**config.mk**
```make
export PLATFORM = asap7
export DESIGN_NAME = prng_req_scheduler
export DESIGN_NICKNAME = d
export VERILOG_FILES = /design/src/rtl/prng_sched_pkg.sv /design/src/rtl/prng_word_fifo.sv /design/src/rtl/prng_req_scheduler.sv
export SDC_FILE = /design/constraint.sdc
export NUM_CORES = 1
export LEC_CHECK = 0
export ABC_AREA = 1
export BUFFER_PORTS_ARGS = -buffer_cell BUFx2_ASAP7_75t_R
export CORE_UTILIZATION = 30
export CORNER = BC
export CTS_BUF_LIST = BUFx4_ASAP7_75t_R BUFx8_ASAP7_75t_R
export DETAILED_ROUTE_END_ITERATION = 12
export SYNTH_ARGS = -nofsm -noshare
export SYNTH_HDL_FRONTEND = slang
export SYNTH_SLANG_ARGS = --single-unit
```
**constraint.sdc**
```tcl
# times in ps, capacitances in fF
create_clock -name clk -period 300 [get_ports clk]
set_input_delay 60 -clock clk [delete_from_list [all_inputs] [get_ports clk]]
set_output_delay 60 -clock clk [all_outputs]
set_load 1 [all_outputs]
```
**src/rtl/prng_sched_pkg.sv**
```systemverilog
// Shared types and constants for the PRNG request scheduler.
package prng_sched_pkg;

  // RUN fills the prefetch FIFO and grants; SEED holds everything off until
  // the last seed word has reached the core.
  typedef enum logic [0:0] {
    RUN  = 1'b0,
    SEED = 1'b1
  } sched_state_e;

  localparam int         SEED_WORDS    = 4;
  localparam logic [1:0] LAST_SEED_IDX = 2'd3;

endpackage

```
**src/rtl/prng_word_fifo.sv**
```systemverilog
// Prefetch FIFO for generator words: push/pop/flush with a level count.
// Flush wins over push and pop in the same cycle.
module prng_word_fifo
  import prng_sched_pkg::*;
#(
  parameter int DEPTH  = 4,
  parameter int DATA_W = 32
) (
  input  logic                       clk,
  input  logic                       rst_n,
  input  logic                       push,
  input  logic [DATA_W-1:0]          push_data,
  input  logic                       pop,
  input  logic                       flush,
  output logic [DATA_W-1:0]          pop_data,
  output logic [$clog2(DEPTH):0]     level
);

  localparam int AW = $clog2(DEPTH);
  localparam int LW = AW + 1;

  logic [DATA_W-1:0] mem_q [DEPTH];
  logic [AW-1:0]     wr_ptr_q, wr_ptr_d;
  logic [AW-1:0]     rd_ptr_q, rd_ptr_d;
  logic [LW-1:0]     level_q, level_d;
  logic              do_push;
  logic              do_pop;
  logic              mem_we;

  // Pointer and level update; overflow pushes and empty pops are ignored.
  always_comb begin
    do_push  = push && (level_q < LW'(DEPTH));
    do_pop   = pop && (level_q != '0);
    mem_we   = do_push && !flush;
    wr_ptr_d = wr_ptr_q;
    rd_ptr_d = rd_ptr_q;
    level_d  = level_q;
    if (flush) begin
      wr_ptr_d = '0;
      rd_ptr_d = '0;
      level_d  = '0;
    end else begin
      if (do_push) wr_ptr_d = wr_ptr_q + AW'(1);
      if (do_pop)  rd_ptr_d = rd_ptr_q + AW'(1);
      level_d = level_q + LW'(do_push) - LW'(do_pop);
    end
  end

  // Control state is reset; storage is not.
  always_ff @(posedge clk) begin
    if (!rst_n) begin
      wr_ptr_q <= '0;
      rd_ptr_q <= '0;
      level_q  <= '0;
    end else begin
      wr_ptr_q <= wr_ptr_d;
      rd_ptr_q <= rd_ptr_d;
      level_q  <= level_d;
    end
  end

  // Word storage, written at the tail.
  always_ff @(posedge clk) begin
    if (mem_we) mem_q[wr_ptr_q] <= push_data;
  end

  assign pop_data = mem_q[rd_ptr_q];
  assign level    = level_q;

endmodule

```
**src/rtl/prng_req_scheduler.sv**
```systemverilog
// Shares one xoshiro128++ core between NUM_REQ requesters: keeps a prefetch
// FIFO topped up, hands words out round-robin and sequences seed loading so
// that words generated under an old seed are never delivered.
module prng_req_scheduler
  import prng_sched_pkg::*;
#(
  parameter int NUM_REQ = 3,
  parameter int DEPTH   = 4
) (
  input  logic                      clk,
  input  logic                      rst_n,
  input  logic [NUM_REQ-1:0]        req,
  output logic [NUM_REQ-1:0]        gnt,
  output logic [31:0]               rnd_out,
  input  logic                      seed_wr,
  input  logic [1:0]                seed_idx,
  input  logic [31:0]               seed_data,
  output logic                      seed_busy,
  output logic [$clog2(DEPTH):0]    fifo_level,
  input  logic [31:0]               core_rnd,
  input  logic                      core_valid,
  output logic                      core_next,
  output logic                      core_write,
  output logic [1:0]                core_write_addr,
  output logic [31:0]               core_write_data
);

  localparam int LW = $clog2(DEPTH) + 1;
  localparam int PW = $clog2(NUM_REQ);

  sched_state_e         state_q, state_d;
  logic [PW-1:0]        rr_ptr_q, rr_ptr_d;
  logic [NUM_REQ-1:0]   gnt_q, gnt_d;
  logic [31:0]          rnd_q, rnd_d;

  logic [LW-1:0]        level;
  logic [31:0]          head;
  logic                 run;
  logic                 fill;
  logic                 arb_en;
  logic                 found;
  logic                 win;
  logic [PW-1:0]        winner;
  logic [NUM_REQ-1:0]   elig;

  prng_word_fifo #(
    .DEPTH  (DEPTH),
    .DATA_W (32)
  ) u_fifo (
    .clk       (clk),
    .rst_n     (rst_n),
    .push      (fill),
    .push_data (core_rnd),
    .pop       (win),
    .flush     (seed_wr),
    .pop_data  (head),
    .level     (level)
  );

  // Fill and seed passthrough; the level test uses the pre-pop occupancy,
  // so a full FIFO that pops this cycle refills on the next one.
  always_comb begin
    run        = rst_n && (state_q == RUN);
    fill       = run && core_valid && (level < LW'(DEPTH)) && !seed_wr;
    core_next  = fill;
    core_write = rst_n && seed_wr;
  end

  // Round-robin pick among requesters not granted last cycle; a seed write
  // in the same cycle suppresses the grant.
  always_comb begin
    elig     = req & ~gnt_q;
    arb_en   = run && (level != '0) && !seed_wr;
    found    = 1'b0;
    winner   = '0;
    for (int i = 0; i < NUM_REQ; i++) begin
      int idx;
      idx = int'(rr_ptr_q) + i;
      if (idx >= NUM_REQ) idx = idx - NUM_REQ;
      if (!found && elig[idx]) begin
        found  = 1'b1;
        winner = PW'(idx);
      end
    end
    win      = arb_en && found;
    gnt_d    = '0;
    rnd_d    = rnd_q;
    rr_ptr_d = rr_ptr_q;
    if (win) begin
      gnt_d[winner] = 1'b1;
      rnd_d         = head;
      rr_ptr_d      = (int'(winner) == NUM_REQ - 1) ? '0 : winner + PW'(1);
    end
  end

  // Seed sequencing: any write enters SEED; the index-3 write releases it.
  always_comb begin
    state_d = state_q;
    if (seed_wr) begin
      if (state_q == RUN)                  state_d = SEED;
      else if (seed_idx == LAST_SEED_IDX)  state_d = RUN;
    end
  end

  // Registered state, grant and output word.
  always_ff @(posedge clk) begin
    if (!rst_n) begin
      state_q  <= RUN;
      rr_ptr_q <= '0;
      gnt_q    <= '0;
      rnd_q    <= '0;
    end else begin
      state_q  <= state_d;
      rr_ptr_q <= rr_ptr_d;
      gnt_q    <= gnt_d;
      rnd_q    <= rnd_d;
    end
  end

  assign gnt             = gnt_q;
  assign rnd_out         = rnd_q;
  assign seed_busy       = (state_q == SEED);
  assign fifo_level      = level;
  assign core_write_addr = seed_idx;
  assign core_write_data = seed_data;

endmodule
```
After elaboration in Yosys (flattened, before gate mapping)
Memories as Yosys holds them, arrays and structs flattened. A register that Yosys moved wholly into a read port is not among the register bits.
Index checks and enable logic that the tools add are counted.
W data, S select, Z words.
{"block": "totals", "ff_bits": 13, "n_memories": 1, "ramBits": 128, "input_bits": 73, "wordCells": 78}
{"memory": "u_fifo.mem_q", "words": 4, "width": 32, "rd": 1, "rd_clocked_by_memory_dff": 1, "wr": 1, "line_no": "prng_word_fifo.sv:22", "text": "logic [DATA_W-1:0] mem_q [DEPTH];"}
{"block": "classes", "add_sub_neg": 10, "bitwise_logic": 4, "magnitude_cmp": 9, "muxes": 25, "n_eq_ne": 2, "reduce_logical": 21}
{"cell": "$lt A32 B4 Y1 const B", "count": 3}
{"cell": "$mux W32", "count": 3}
{"cell": "$logic_and A1 B1 Y1", "count": 14}
{"cell": "$mux W1", "count": 14}
{"cell": "$mux W2", "count": 4}
{"cell": "$sub A3 B2 Y4 const B", "count": 2}
{"cell": "$add A2 B1 Y2 const B", "count": 3}
{"cell": "$bmux W1 S2", "count": 3}
{"cell": "$ge A3 B2 Y1 const B", "count": 2}
{"cell": "$eq A2 B2 Y1 const B", "count": 2}
{"cell": "$logic_not A1 Y1", "count": 4}
{"cell": "$add A2 B1 Y3 const B", "count": 1}
{"cell": "$add A2 B2 Y3 const B", "count": 1}
{"cell": "$add A3 B1 Y3", "count": 1}
{"cell": "$and A3 B3 Y3", "count": 1}
{"cell": "$lt A2 B3 Y1 const B", "count": 1}
{"cell": "$lt A3 B3 Y1 const B", "count": 1}
{"cell": "$not A3 Y3", "count": 1}
{"cell": "$reduce_bool A3 Y1", "count": 1}
{"cell": "$sub A2 B2 Y3 const B", "count": 1}
{"cell": "$sub A3 B1 Y3", "count": 1}
{"cell": "$demux W1 S2", "count": 1}
{"cell": "$ge A2 B1 Y1 const B", "count": 1}
{"cell": "$ge A2 B2 Y1 const B", "count": 1}
{"cell": "3 further kinds", "count": 4}

Depth between registers and ports, before layout
Gate-level depths: netlist of run 1.
{"block": "logic_depth", "word_depth": 16, "ltp_mapped": 13, "ltp_nobuf": 12}

By module
Synthesis of run 1 repeated with hierarchy kept, for this count alone.
{"block": "hier_totals", "cells_unflattened": 960, "area_unflattened_um2": 122.530}
{"mod": "prng_word_fifo", "instances": 1, "area_per_inst_um2": 91.606, "cells_each": 684, "seq_area_each_um2": 39.949}
{"mod": "prng_req_scheduler", "instances": 1, "area_per_inst_um2": 30.924, "cells_each": 276, "seq_area_each_um2": 11.081}

Worst setup path after synthesis of run 1
No wires, ideal clock.
{"block": "synth_timing", "path_kind": "reg-to-reg", "start": "reg rr_ptr_q[1]", "end": "reg u_fifo.level_q[1] (netlist: u_fifo.level[1])", "period_less_slack_ps": 260.7, "path_slack_ps": 39.3, "arrival_ps": 245.7, "stages_incl_launch_ff": 13, "required_time_ps": 285.0, "path_cell_list": "DFFHQNx1 INVx1 NOR2x1 NAND2x1 NAND2x1 NOR2x1 NAND2x1 OAI21x1 BUFx3 NOR2x1 OA21x2 FAx1 NOR2x1"}
{"block": "synth_via", "elab_chain_len": 15, "word_cells_on_any_way": 30}
{"element": "from (decl)", "line_no": "prng_req_scheduler.sv:32", "text": "logic [PW-1:0] rr_ptr_q, rr_ptr_d;"}
{"element": "from (signal assigned)", "line_no": "prng_req_scheduler.sv:114", "text": "rr_ptr_q <= rr_ptr_d;"}
{"element": "branches (longest 11 deep; another with $sub A3 B2 Y4)"}
{"element": "$mux W1 (*)", "line_no": "prng_req_scheduler.sv:80", "text": "if (!found && elig[idx]) begin"}
{"element": "$logic_and A1 B1 Y1 (*)", "line_no": "prng_req_scheduler.sv:85", "text": "win = arb_en && found;"}
{"element": "$logic_and A1 B1 Y1 (*)", "line_no": "prng_word_fifo.sv:33", "text": "do_pop = pop && (level_q != '0);"}
{"element": "$sub A3 B1 Y3 (*)", "line_no": "prng_word_fifo.sv:45", "text": "level_d = level_q + LW'(do_push) - LW'(do_pop);"}
{"element": "to (signal assigned)", "line_no": "prng_word_fifo.sv:58", "text": "level_q <= level_d;"}
{"element": "to (decl)", "line_no": "prng_word_fifo.sv:25", "text": "logic [LW-1:0] level_q, level_d;"}
Mark *: on every way between the ends. The select of a mux whose other input is x is not followed.
A chain may end at the register's enable or synchronous reset.

Worst setup path in the final report of run 1
{"block": "layout_timing", "start": "reg rr_ptr_q[1]", "end": "reg rnd_q[1] (netlist: rnd_out[1]) (read register of u_fifo.mem_q)"}
{"block": "layout_via", "elab_chain_len": 13, "word_cells_on_any_way": 28}
{"element": "branches (longest 11 deep; another with $sub A3 B2 Y4)"}
{"element": "$mux W1 (*)", "line_no": "prng_req_scheduler.sv:80"}
{"element": "$logic_and A1 B1 Y1 (*)", "line_no": "prng_req_scheduler.sv:85"}
{"element": "to (decl)", "line_no": "prng_req_scheduler.sv:34", "text": "logic [31:0] rnd_q, rnd_d;"}
Marks and branches as above.

==> results of run 1 <==
-- routing by layer --
| metal | track usage, % | vias up |
|---|---|---|
| M5 | 1.82 | 16 |
| M2 | 15.3 | 3961 |
| M1 | - | 2957 |
| M3 | 9.49 | 262 |
| M7 | 0 | - |
| M4 | 2.03 | 87 |
| M6 | 0.0917 | 0 |
-- Yosys cell counts, drive strengths merged --
cell      n  area, µm²
AO21     77       6.74
AO32     14       1.63
AND3      5      0.554
FA        1      0.204
AND2     22       1.98
AOI21    46       5.37
OAI21    21       2.45
OA21    146       14.9
OAI22     1      0.146
XOR2      2      0.321
OR5       1      0.117
AND5      1      0.117
NAND2   190       16.6
NAND3     1      0.160
NOR2     30       2.68
OR4       1      0.102
INV      73       3.28
DFFHQN  173       50.4
BUF      95       8.68
OR3       4      0.350
-- logic make-up (layout without fill, tap and decap cells) --
family          after synthesis  count (layout)  synth area share (%)
flops                       173             173                  43.2
simple gates                255             255                  19.4
compound gates              305             305                  26.7
xor+xnor                      2               2                 0.275
buf+inv                     168             207                  10.2
fa+ha+maj                     1               1                 0.175
-- critical path: cells and delay by family, from the launching register on --
family / cells / cell delay (ps)
AND/OR/NAND/NOR: 5 / 76
buffers and inverters: 2 / 62
AO/OA/AOI/OAI: 3 / 49
flip-flops: 1 / 45
-- sequential cells by signal, indices dropped and copies added, names as in the netlist --
signal and count:
u_fifo.rd_ptr_q 2, gnt 3, rr_ptr_q 2, seed_busy 1
u_fifo.level 3, u_fifo.wr_ptr_q 2, rnd_out 32, u_fifo.mem_q 128
-- worst min-delay path by stage --
stage                                      to  slack (ps)          from
final                     u_fifo.mem_q[3][19]          16  core_rnd[19]
after global routing       u_fifo.mem_q[2][1]          12   core_rnd[1]
after CTS                  u_fifo.mem_q[3][8]          13   core_rnd[8]
after detailed placement          rnd_out[16]          36   rnd_out[16]
after global placement             rnd_out[1]          36    rnd_out[1]
after floorplan                   rnd_out[28]          35   rnd_out[28]
-- placed cells by master, fill, tap and decap left out, types with 3 or more instances in the layout --
master and n:
BUFx8 16, NOR2x1 29, AO32x1 14, INVx1 69
OAI21x1 21, AOI21x1 46, AND3x1 4, BUFx3 10
CKINVDCx6p67 3, AO21x1 77, NAND2x1 190, OA21x2 146
BUFx6f 9, OR3x2 4, BUFx2 83, INVx5 4
DFFHQNx1 172, AND2x2 21
-- through the flow --
stage / area (µm²) / power (mW) / util [%]
after floorplan: 117 / 1.25 / -
after global placement: 121 / 1.27 / 31.6
after detailed placement: 121 / 1.27 / 31.6
after CTS: 127 / 1.95 / 33.2
after global routing: 127 / 1.98 / 33.2
final: 127 / 1.93 / 33.2
-- where the power goes --
| group | internal (mW) | leakage [nW] | total [mW] | switching (mW) |
|---|---|---|---|---|
| clock network | 0.298 | 3.99 | 0.690 | 0.392 |
| registers | 0.948 | 24.2 | 0.983 | 0.0353 |
| logic | 0.152 | 54.6 | 0.258 | 0.107 |
-- layout make-up --
| cell class | instances | area [µm²] | share of cell area [%] |
|---|---|---|---|
| clock buffer | 17 | 2.90 | 2.29 |
| timing repair buffer | 102 | 8.24 | 6.50 |
| tap | 144 | 4.20 | 3.31 |
| clock inverter | 15 | 3.16 | 2.50 |
| multi-input combinational | 563 | 54.5 | 43.0 |
| inverter | 73 | 3.30 | 2.60 |
| sequential | 173 | 50.5 | 39.8 |
==> flow_metrics.py, run 1 <==
metrics = {
    "status": {
        "status": "complete, no violations",
    },
    "worst_setup_path": {
        "r2r_setup_slack_ps": 30,
        "critPathLaunchType": "register",
        "startpoint": "rr_ptr_q[1]",
        "crit_chain": "INVx1 > NOR2x1 > NAND2x1 > NAND2x1 > NOR2x1 > NAND2x1 > OAI21x1 > BUFx3 > OAI21x1 > AOI21x1",
        "cp_common_cell": "NAND2x1",
        "worstReg2RegStart": "rr_ptr_q[1]",
        "cp_slowest_stage_delay_ps": 45,
        "endpoint_kind": "register",
        "path_class": "reg -> reg",
        "slowest_stage": "DFFHQNx1",
        "crit_fanout": 34,
        "arrival_ps": 318,
        "critPathRequiredTime_ps": 347,
        "reg2reg_to": "rnd_out[1]",
        "endpoint": "rnd_out[1]",
        "ff2ff_path_depth": 10,
    },
    "die": {
        "rows": 72,
        "initial_core_util_pct": 30.6,
        "die_w_um": 21.7,
        "dieArea_um2": 472,
        "io_pins": 148,
        "die_h_um": 21.7,
        "design.core.area_um2": 382,
    },
    "logic_synthesis": {
        "synthesis.nets": 978,
        "postSynthCellCount": 904,
        "ys_warn_count": 1,
        "yosysSeqAreaShare_pct": 43.2,
        "ys_seq_elements": 173,
        "synth_area_um2": 117,
        "yosys.cell_types.count": 30,
        "post_synth.cell_area_avg_um2": 0.129,
    },
    "sta": {
        "final.period_utilization_pct": 90.1,
        "slew_violations": 0,
        "timing.final.ws_setup_ps": 29.6,
        "fin_setup_tns_ps": 0,
        "max_freq_ghz": 3.70,
        "slew_headroom_pct": 63.6,
        "finalCriticalPeriod_ps": 270,
        "skew_ps": 5.52,
        "rsz0062_at_grt": "false",
        "setup_violations": 0,
        "finalHoldViolations": 0,
        "worst_pin_slew_ps": 117,
        "holdWs_ps": 16.1,
    },
    "detailed_routing": {
        "vias": 7283,
        "wl_per_cell_um": 2.07,
        "wirelength_um": 2250,
        "wl_m3_um": 903,
        "route.detailed.drc": 0,
        "dr.max_layer_used": "M6",
        "via_per_inst": 6.70,
        "wl_m4_um": 162,
        "firstDrtPassIters": 4,
        "drt-m2-wl_um": 1100,
        "drt-initial-drc-count": 108,
        "detail-route-antenna-nets": 0,
    },
    "grt": {
        "grt_pass1_wl_um": 3520,
        "gr-total-overflow": 0,
        "track_usage_pct": 5.80,
        "grt_pass1_vias": 6567,
        "grt_max_degree": 69,
    },
    "clock_tree": {
        "worstSkewPairLatency_ps": 61,
        "ctsHoldBuffers": 0,
        "htreeDepth": 4,
        "cts_tree": "done",
        "postCtsSetupBuffers": 0,
        "cts.sinks": 173,
        "cts_max_path_buffers": 2,
        "cts_resized": 0,
        "clk_pin_slew_ps": 18,
        "cts_root_buf": "BUFx4",
        "numCtsBuffers": 17,
    },
    "min_path": {
        "min_path_cells": 2,
        "hp-class": "in -> reg",
    },
    "placement": {
        "dpl.cell_count": 1055,
        "dpl.hpwl_um": 1500,
        "place.gp.congestion": 0.525,
        "portBuffers": 83,
        "post-place-ws_ps": 25.1,
    },
    "final_layout": {
        "drive_gt1_share_pct": 33.4,
        "antenna_cells": 0,
        "finalNetCount": 1004,
        "instances_no_fill": 1087,
        "area_growth_pct": 8.49,
        "num-fill-cells": 1771,
    },
    "run": {
        "cap_violations": 0,
    },
    "power": {
        "peakVddDrop_uv": 5420,
        "p_leak_nw": 82.8,
        "powerDensity_nw_per_um2": 15200,
    },
}
Note: power is estimated with default switching activity, not from simulation.
==> run 2: changes to the inputs <==
Settings changed: ABC_AREA 1 to unset, RECOVER_POWER set to 50.
==> run 2 against run 1 <==
Non-clock buffer count decreased by 3. Combinational power down 8.5%. First-iteration DRC count grew 33%. Largest power group unchanged.
==> flow_metrics.py, run 2 <==
metrics = {
    "status": {
        "status": "complete, no violations",
    },
    "run": {
        "cap_violations": 0,
    },
    "sta": {
        "finalHoldViolations": 0,
        "rsz0062_at_grt": "false",
        "worst_pin_slew_ps": 140,
        "max_freq_ghz": 3.99,
        "setup_violations": 0,
        "timing.final.ws_setup_ps": 49.2,
        "slew_violations": 0,
        "slew_headroom_pct": 56.2,
        "fin_setup_tns_ps": 0,
        "finalCriticalPeriod_ps": 251,
        "final.period_utilization_pct": 83.6,
        "skew_ps": 4.49,
    },
    "worst_setup_path": {
        "endpoint_kind": "register",
        "path_class": "reg -> reg",
        "arrival_ps": 303,
        "crit_fanout": 18,
        "slowest_stage": "NAND3x1",
        "r2r_setup_slack_ps": 49,
        "critPathLaunchType": "register",
        "crit_chain": "AND5x1 > NAND3x1 > BUFx2 > OA21x2",
        "path_buf_inv": 1,
        "critPathRequiredTime_ps": 352,
        "cp_slowest_stage_delay_ps": 75,
        "cpLargestDelayFamily": "simple AND/OR/NAND/NOR gates",
    },
    "logic_synthesis": {
        "synth_top_cells_by_count": "DFFHQNx1, INVx1, NAND2x1",
        "yosysSeqAreaShare_pct": 44.3,
        "synthesis.nets": 951,
        "ys_seq_elements": 173,
        "synth_top_area_share_pct": 44.3,
        "postSynthCellCount": 877,
        "synth.area.top_cells": "DFFHQNx1, OA211x2, NAND2x1, NOR2x1, AO21x2",
        "async_flop_share_pct": 0,
        "yosys.cell_types.count": 31,
        "ys_warn_count": 1,
        "synth_area_um2": 114,
        "synth_top_area_cell": "DFFHQNx1",
        "synth-main-ff-cell": "DFFHQNx1",
        "post_synth.cell_area_avg_um2": 0.130,
        "synth.most_common_cell": "DFFHQNx1",
    },
    "power": {
        "powerDensity_nw_per_um2": 15800,
        "p_leak_nw": 79.3,
        "peakVddDrop_uv": 4970,
    },
    "clock_tree": {
        "clk_pin_slew_ps": 17,
        "cts_tree": "done",
        "numCtsBuffers": 17,
        "cts_root_buf": "BUFx4",
        "cts_max_path_buffers": 2,
        "worstSkewPairLatency_ps": 61,
        "cts_resized": 0,
        "postCtsSetupBuffers": 0,
        "ctsHoldBuffers": 0,
        "htreeDepth": 4,
        "cts.sinks": 173,
    },
    "die": {
        "die_w_um": 21.5,
        "design.core.area_um2": 373,
        "initial_core_util_pct": 30.5,
        "rows": 71,
        "die_h_um": 21.5,
        "io_pins": 148,
        "dieArea_um2": 461,
    },
    "placement": {
        "portBuffers": 83,
        "place.gp.congestion": 0.522,
        "dpl.cell_count": 1024,
        "post-place-ws_ps": 55.7,
        "dpl.hpwl_um": 1360,
    },
    "detailed_routing": {
        "wl_m3_um": 908,
        "wl_m4_um": 196,
        "drt-initial-drc-count": 144,
        "wirelength_um": 2100,
        "via_per_inst": 6.64,
        "route.detailed.drc": 0,
        "firstDrtPassIters": 4,
        "vias": 7007,
        "drt-m2-wl_um": 913,
        "wl_per_cell_um": 1.99,
        "detail-route-antenna-nets": 0,
    },
    "grt": {
        "gr-total-overflow": 0,
        "grt_pass1_vias": 6412,
        "grt_pass1_wl_um": 3250,
        "track_usage_pct": 5.54,
        "grt_max_degree": 88,
    },
    "final_layout": {
        "layout_common_cells": "DFFHQNx1, INVx1, NAND2x1",
        "layout_commonest_cell": "DFFHQNx1",
        "finalNetCount": 975,
        "largest_reg_flops": 128,
        "drive_gt1_share_pct": 37.2,
        "antenna_cells": 0,
        "area_growth_pct": 6.09,
        "regMostFlops": "u_fifo.mem_q",
        "instances_no_fill": 1055,
    },
    "min_path": {
        "hp-class": "in -> reg",
    },
}
==> run 2: changes by cell type after synthesis, moves of 20 or more <==
cell	delta
AO21x1	-36
AOI21x1	-44
OA211x2	+98
AO21x2	+56
NAND2x1	-89
OR3x1	+29
INVx1	+41
NOR2x1	+71
OAI21x1	-20
OA21x2	-109
==> run 2: report_power, final <==
part	switching, mW	total (mW)	internal [mW]	leakage (nW)
Sequential	0.0528	1.03	0.974	24.6
Combinational	0.0842	0.236	0.152	51.1
Clock	0.342	0.647	0.305	3.63
==> run 2: layout make-up <==
cell class                      instances  area [µm²]
Clock inverter                         12        1.28
Tap cell                              142        4.14
Fill cell                            1739         252
Clock buffer                           19        3.25
Sequential cell                       173        50.5
Inverter                              112        4.94
Timing Repair Buffer                   99        7.79
Multi-Input combinational cell        498        48.8
==> run 2: through the flow <==
stage               util (%)  hold WS, ps  instance area, µm²  total power [mW]
floorplan                  -         40.3                 114              1.27
global placement        31.3         41.8                 117              1.29
detailed placement      31.3         42.5                 117              1.29
CTS                     32.6         10.2                 121              1.92
global route            32.4         8.70                 121              1.96
finish                  32.4         12.3                 121              1.91
==> run 2: worst paths after layout <==
path / startpoint / endpoint / depth (start not counted)
setup / recovery: u_fifo.level[2] / u_fifo.mem_q[2][28] / 4
hold / removal: req[2] / gnt[2] / 2
setup reg to reg: u_fifo.level[2] / u_fifo.mem_q[2][28] / 4
hold reg to reg: gnt[2] / gnt[2] / 1
==> run 2: logic make-up (layout without fill, tap and decap cells) <==
logic type | count (synthesis) | count (layout) | share of synthesized area (%)
AO/OA/AOI/OAI | 237 | 237 | 22.1
buffers and inverters | 206 | 242 | 12.5
flip-flops | 173 | 173 | 44.3
XOR/XNOR | 4 | 4 | 0.564
adder cells (fa/ha/maj) | 2 | 2 | 0.295
AND/OR/NAND/NOR | 255 | 255 | 20.2
==> run 2: layer usage <==
| metal | up-vias | part of all wire (%) | global-route usage (%) |
|---|---|---|---|
| M6 | 0 | 0 | 0.0272 |
| M2 | 3753 | 43 | 12.6 |
| M5 | 4 | 3.9 | 1.76 |
| M3 | 253 | 43 | 10.1 |
| M4 | 122 | 9.3 | 2.73 |
| M1 | 2875 | - | - |
| M7 | - | 0 | 0 |
==> run 3: changes to the inputs <==
Clock period 300 ps to 236 ps, I/O delays scaled along.
==> run 3 against run 2 <==
The run now ends with setup timing unresolved. Utilization up 0.49 points. Via count hardly changed. Die area unchanged. Critical path depth unchanged. Clock skew increased by 0.59 ps. Critical path type unchanged. Critical endpoint is now rnd_out[11].
==> flow_metrics.py, run 3 (same netlist as run 2, synthesis figures left out) <==
metrics = {
    "power": {
        "peakVddDrop_uv": 4870,
        "powerDensity_nw_per_um2": 19800,
        "total_power_mw": 2.43,
        "p_leak_nw": 81.4,
    },
    "sta": {
        "max_freq_ghz": 4.14,
        "finalCriticalPeriod_ps": 241,
        "fin_setup_tns_ps": -5.40,
        "holdWs_ps": 2.91,
        "final.period_utilization_pct": 102,
        "rsz0062_at_grt": "false",
        "worst_pin_slew_ps": 150,
        "setup_violations": 1,
        "finalHoldViolations": 0,
        "skew_ps": 5.08,
        "slew_headroom_pct": 53.0,
        "slew_violations": 0,
        "timing.final.ws_setup_ps": -5.40,
    },
    "worst_setup_path": {
        "ff2ff_path_depth": 4,
        "critPathLaunchType": "register",
        "crit_fanout": 72,
        "reg2reg_to": "rnd_out[11]",
        "arrival_ps": 301,
        "endpoint_kind": "register",
        "critPathRequiredTime_ps": 295,
        "worstReg2RegStart": "u_fifo.rd_ptr_q[0]",
        "r2r_setup_slack_ps": -5,
        "path_class": "reg -> reg",
    },
    "clock_tree": {
        "worstSkewPairLatency_ps": 62,
        "ctsHoldBuffers": 12,
        "cts_max_path_buffers": 2,
        "cts.sinks": 173,
        "cts_resized": 0,
        "cts_root_buf": "BUFx4",
        "htreeDepth": 4,
        "numCtsBuffers": 17,
        "clk_pin_slew_ps": 16,
        "postCtsSetupBuffers": 0,
        "cts_tree": "done",
    },
    "die": {
        "io_pins": 148,
        "initial_core_util_pct": 30.5,
        "die_h_um": 21.5,
        "dieArea_um2": 461,
        "design.core.area_um2": 373,
        "rows": 71,
        "die_w_um": 21.5,
    },
    "detailed_routing": {
        "drt-m2-wl_um": 913,
        "drt-initial-drc-count": 126,
        "wl_m3_um": 904,
        "route.detailed.drc": 0,
        "wl_per_cell_um": 1.95,
        "via_per_inst": 6.54,
        "detail-route-antenna-nets": 0,
        "vias": 7014,
        "wirelength_um": 2100,
        "firstDrtPassIters": 3,
        "wl_m4_um": 186,
    },
    "min_path": {
        "hp-class": "in -> reg",
        "min_from": "core_rnd[23]",
        "hold_end": "u_fifo.mem_q[1][23]",
        "min_path_cells": 2,
    },
    "grt": {
        "track_usage_pct": 5.61,
        "grt_pass1_vias": 6309,
        "grt_max_degree": 73,
        "gr-total-overflow": 0,
        "grt_pass1_wl_um": 3270,
    },
    "final_layout": {
        "layout_common_cells": "DFFHQNx1, INVx1, BUFx2",
        "instances_no_fill": 1073,
        "largest_reg_flops": 128,
        "antenna_cells": 0,
        "area_growth_pct": 7.67,
        "regMostFlops": "u_fifo.mem_q",
        "final_cell_area_um2": 123,
        "finalNetCount": 993,
        "drive_gt1_share_pct": 38.5,
        "layout_commonest_cell": "DFFHQNx1",
        "fin_util_pct": 32.9,
    },
    "run": {
        "cap_violations": 0,
    },
    "placement": {
        "dpl.hpwl_um": 1350,
        "post-place-ws_ps": 6.32,
        "dpl.cell_count": 1026,
        "place.gp.congestion": 0.522,
        "portBuffers": 83,
        "dpl_cell_area_um2": 117,
    },
    "status": {
        "status": "complete, but fails checks",
        "violations": "setup timing",
    },
}
run 3: cell count changes in the layout (fill, tap and decap cells not counted), sizes merged:
cell,previous run,this run
BUF,118,136
run 3: worst max-delay path by stage:
| stage | from | to | slack [ps] | cells past startpoint |
|---|---|---|---|---|
| after floorplan | req[0] | u_fifo.level[2] | 15 | 8 |
| after global placement | req[0] | u_fifo.level[2] | 9 | 8 |
| after detailed placement | req[2] | u_fifo.level[2] | 6 | 8 |
| after CTS | u_fifo.level[2] | core_next | 11 | 2 |
| after global routing | u_fifo.level[2] | core_next | 8 | 2 |
| final | u_fifo.rd_ptr_q[0] | rnd_out[11] | -5 | 4 |
run 3: final cells by class:
cell class	count	area, µm²
Fill cell	1722	250
Sequential cell	173	50.5
Multi-Input combinational cell	498	48.9
Timing Repair Buffer	117	9.54
Inverter	112	4.94
Tap cell	142	4.14
Clock buffer	19	3.25
Clock inverter	12	1.28
run 3: worst max-delay path, stage by stage, from the launching register on:
cell and delay (ps):
DFFHQNx2 54, BUFx24 28, OA211x2 64, OR3x1 22, OA211x2 26
run 3: metal layers:
metal | track usage, % | part of all wire [%] | vias up
M1 | - | - | 2911
M2 | 13.0 | 44 | 3690
M3 | 10.0 | 43 | 284
M4 | 2.65 | 8.9 | 123
M5 | 1.98 | 4.3 | 6
M6 | 0.0272 | 0 | 0
M7 | 0 | 0 | -
run 3: power by group:
part | internal, mW | switching (mW) | total [mW]
Sequential | 1.24 | 0.0673 | 1.30
Combinational | 0.198 | 0.108 | 0.306
Clock | 0.388 | 0.430 | 0.819
Total | 1.82 | 0.606 | 2.43
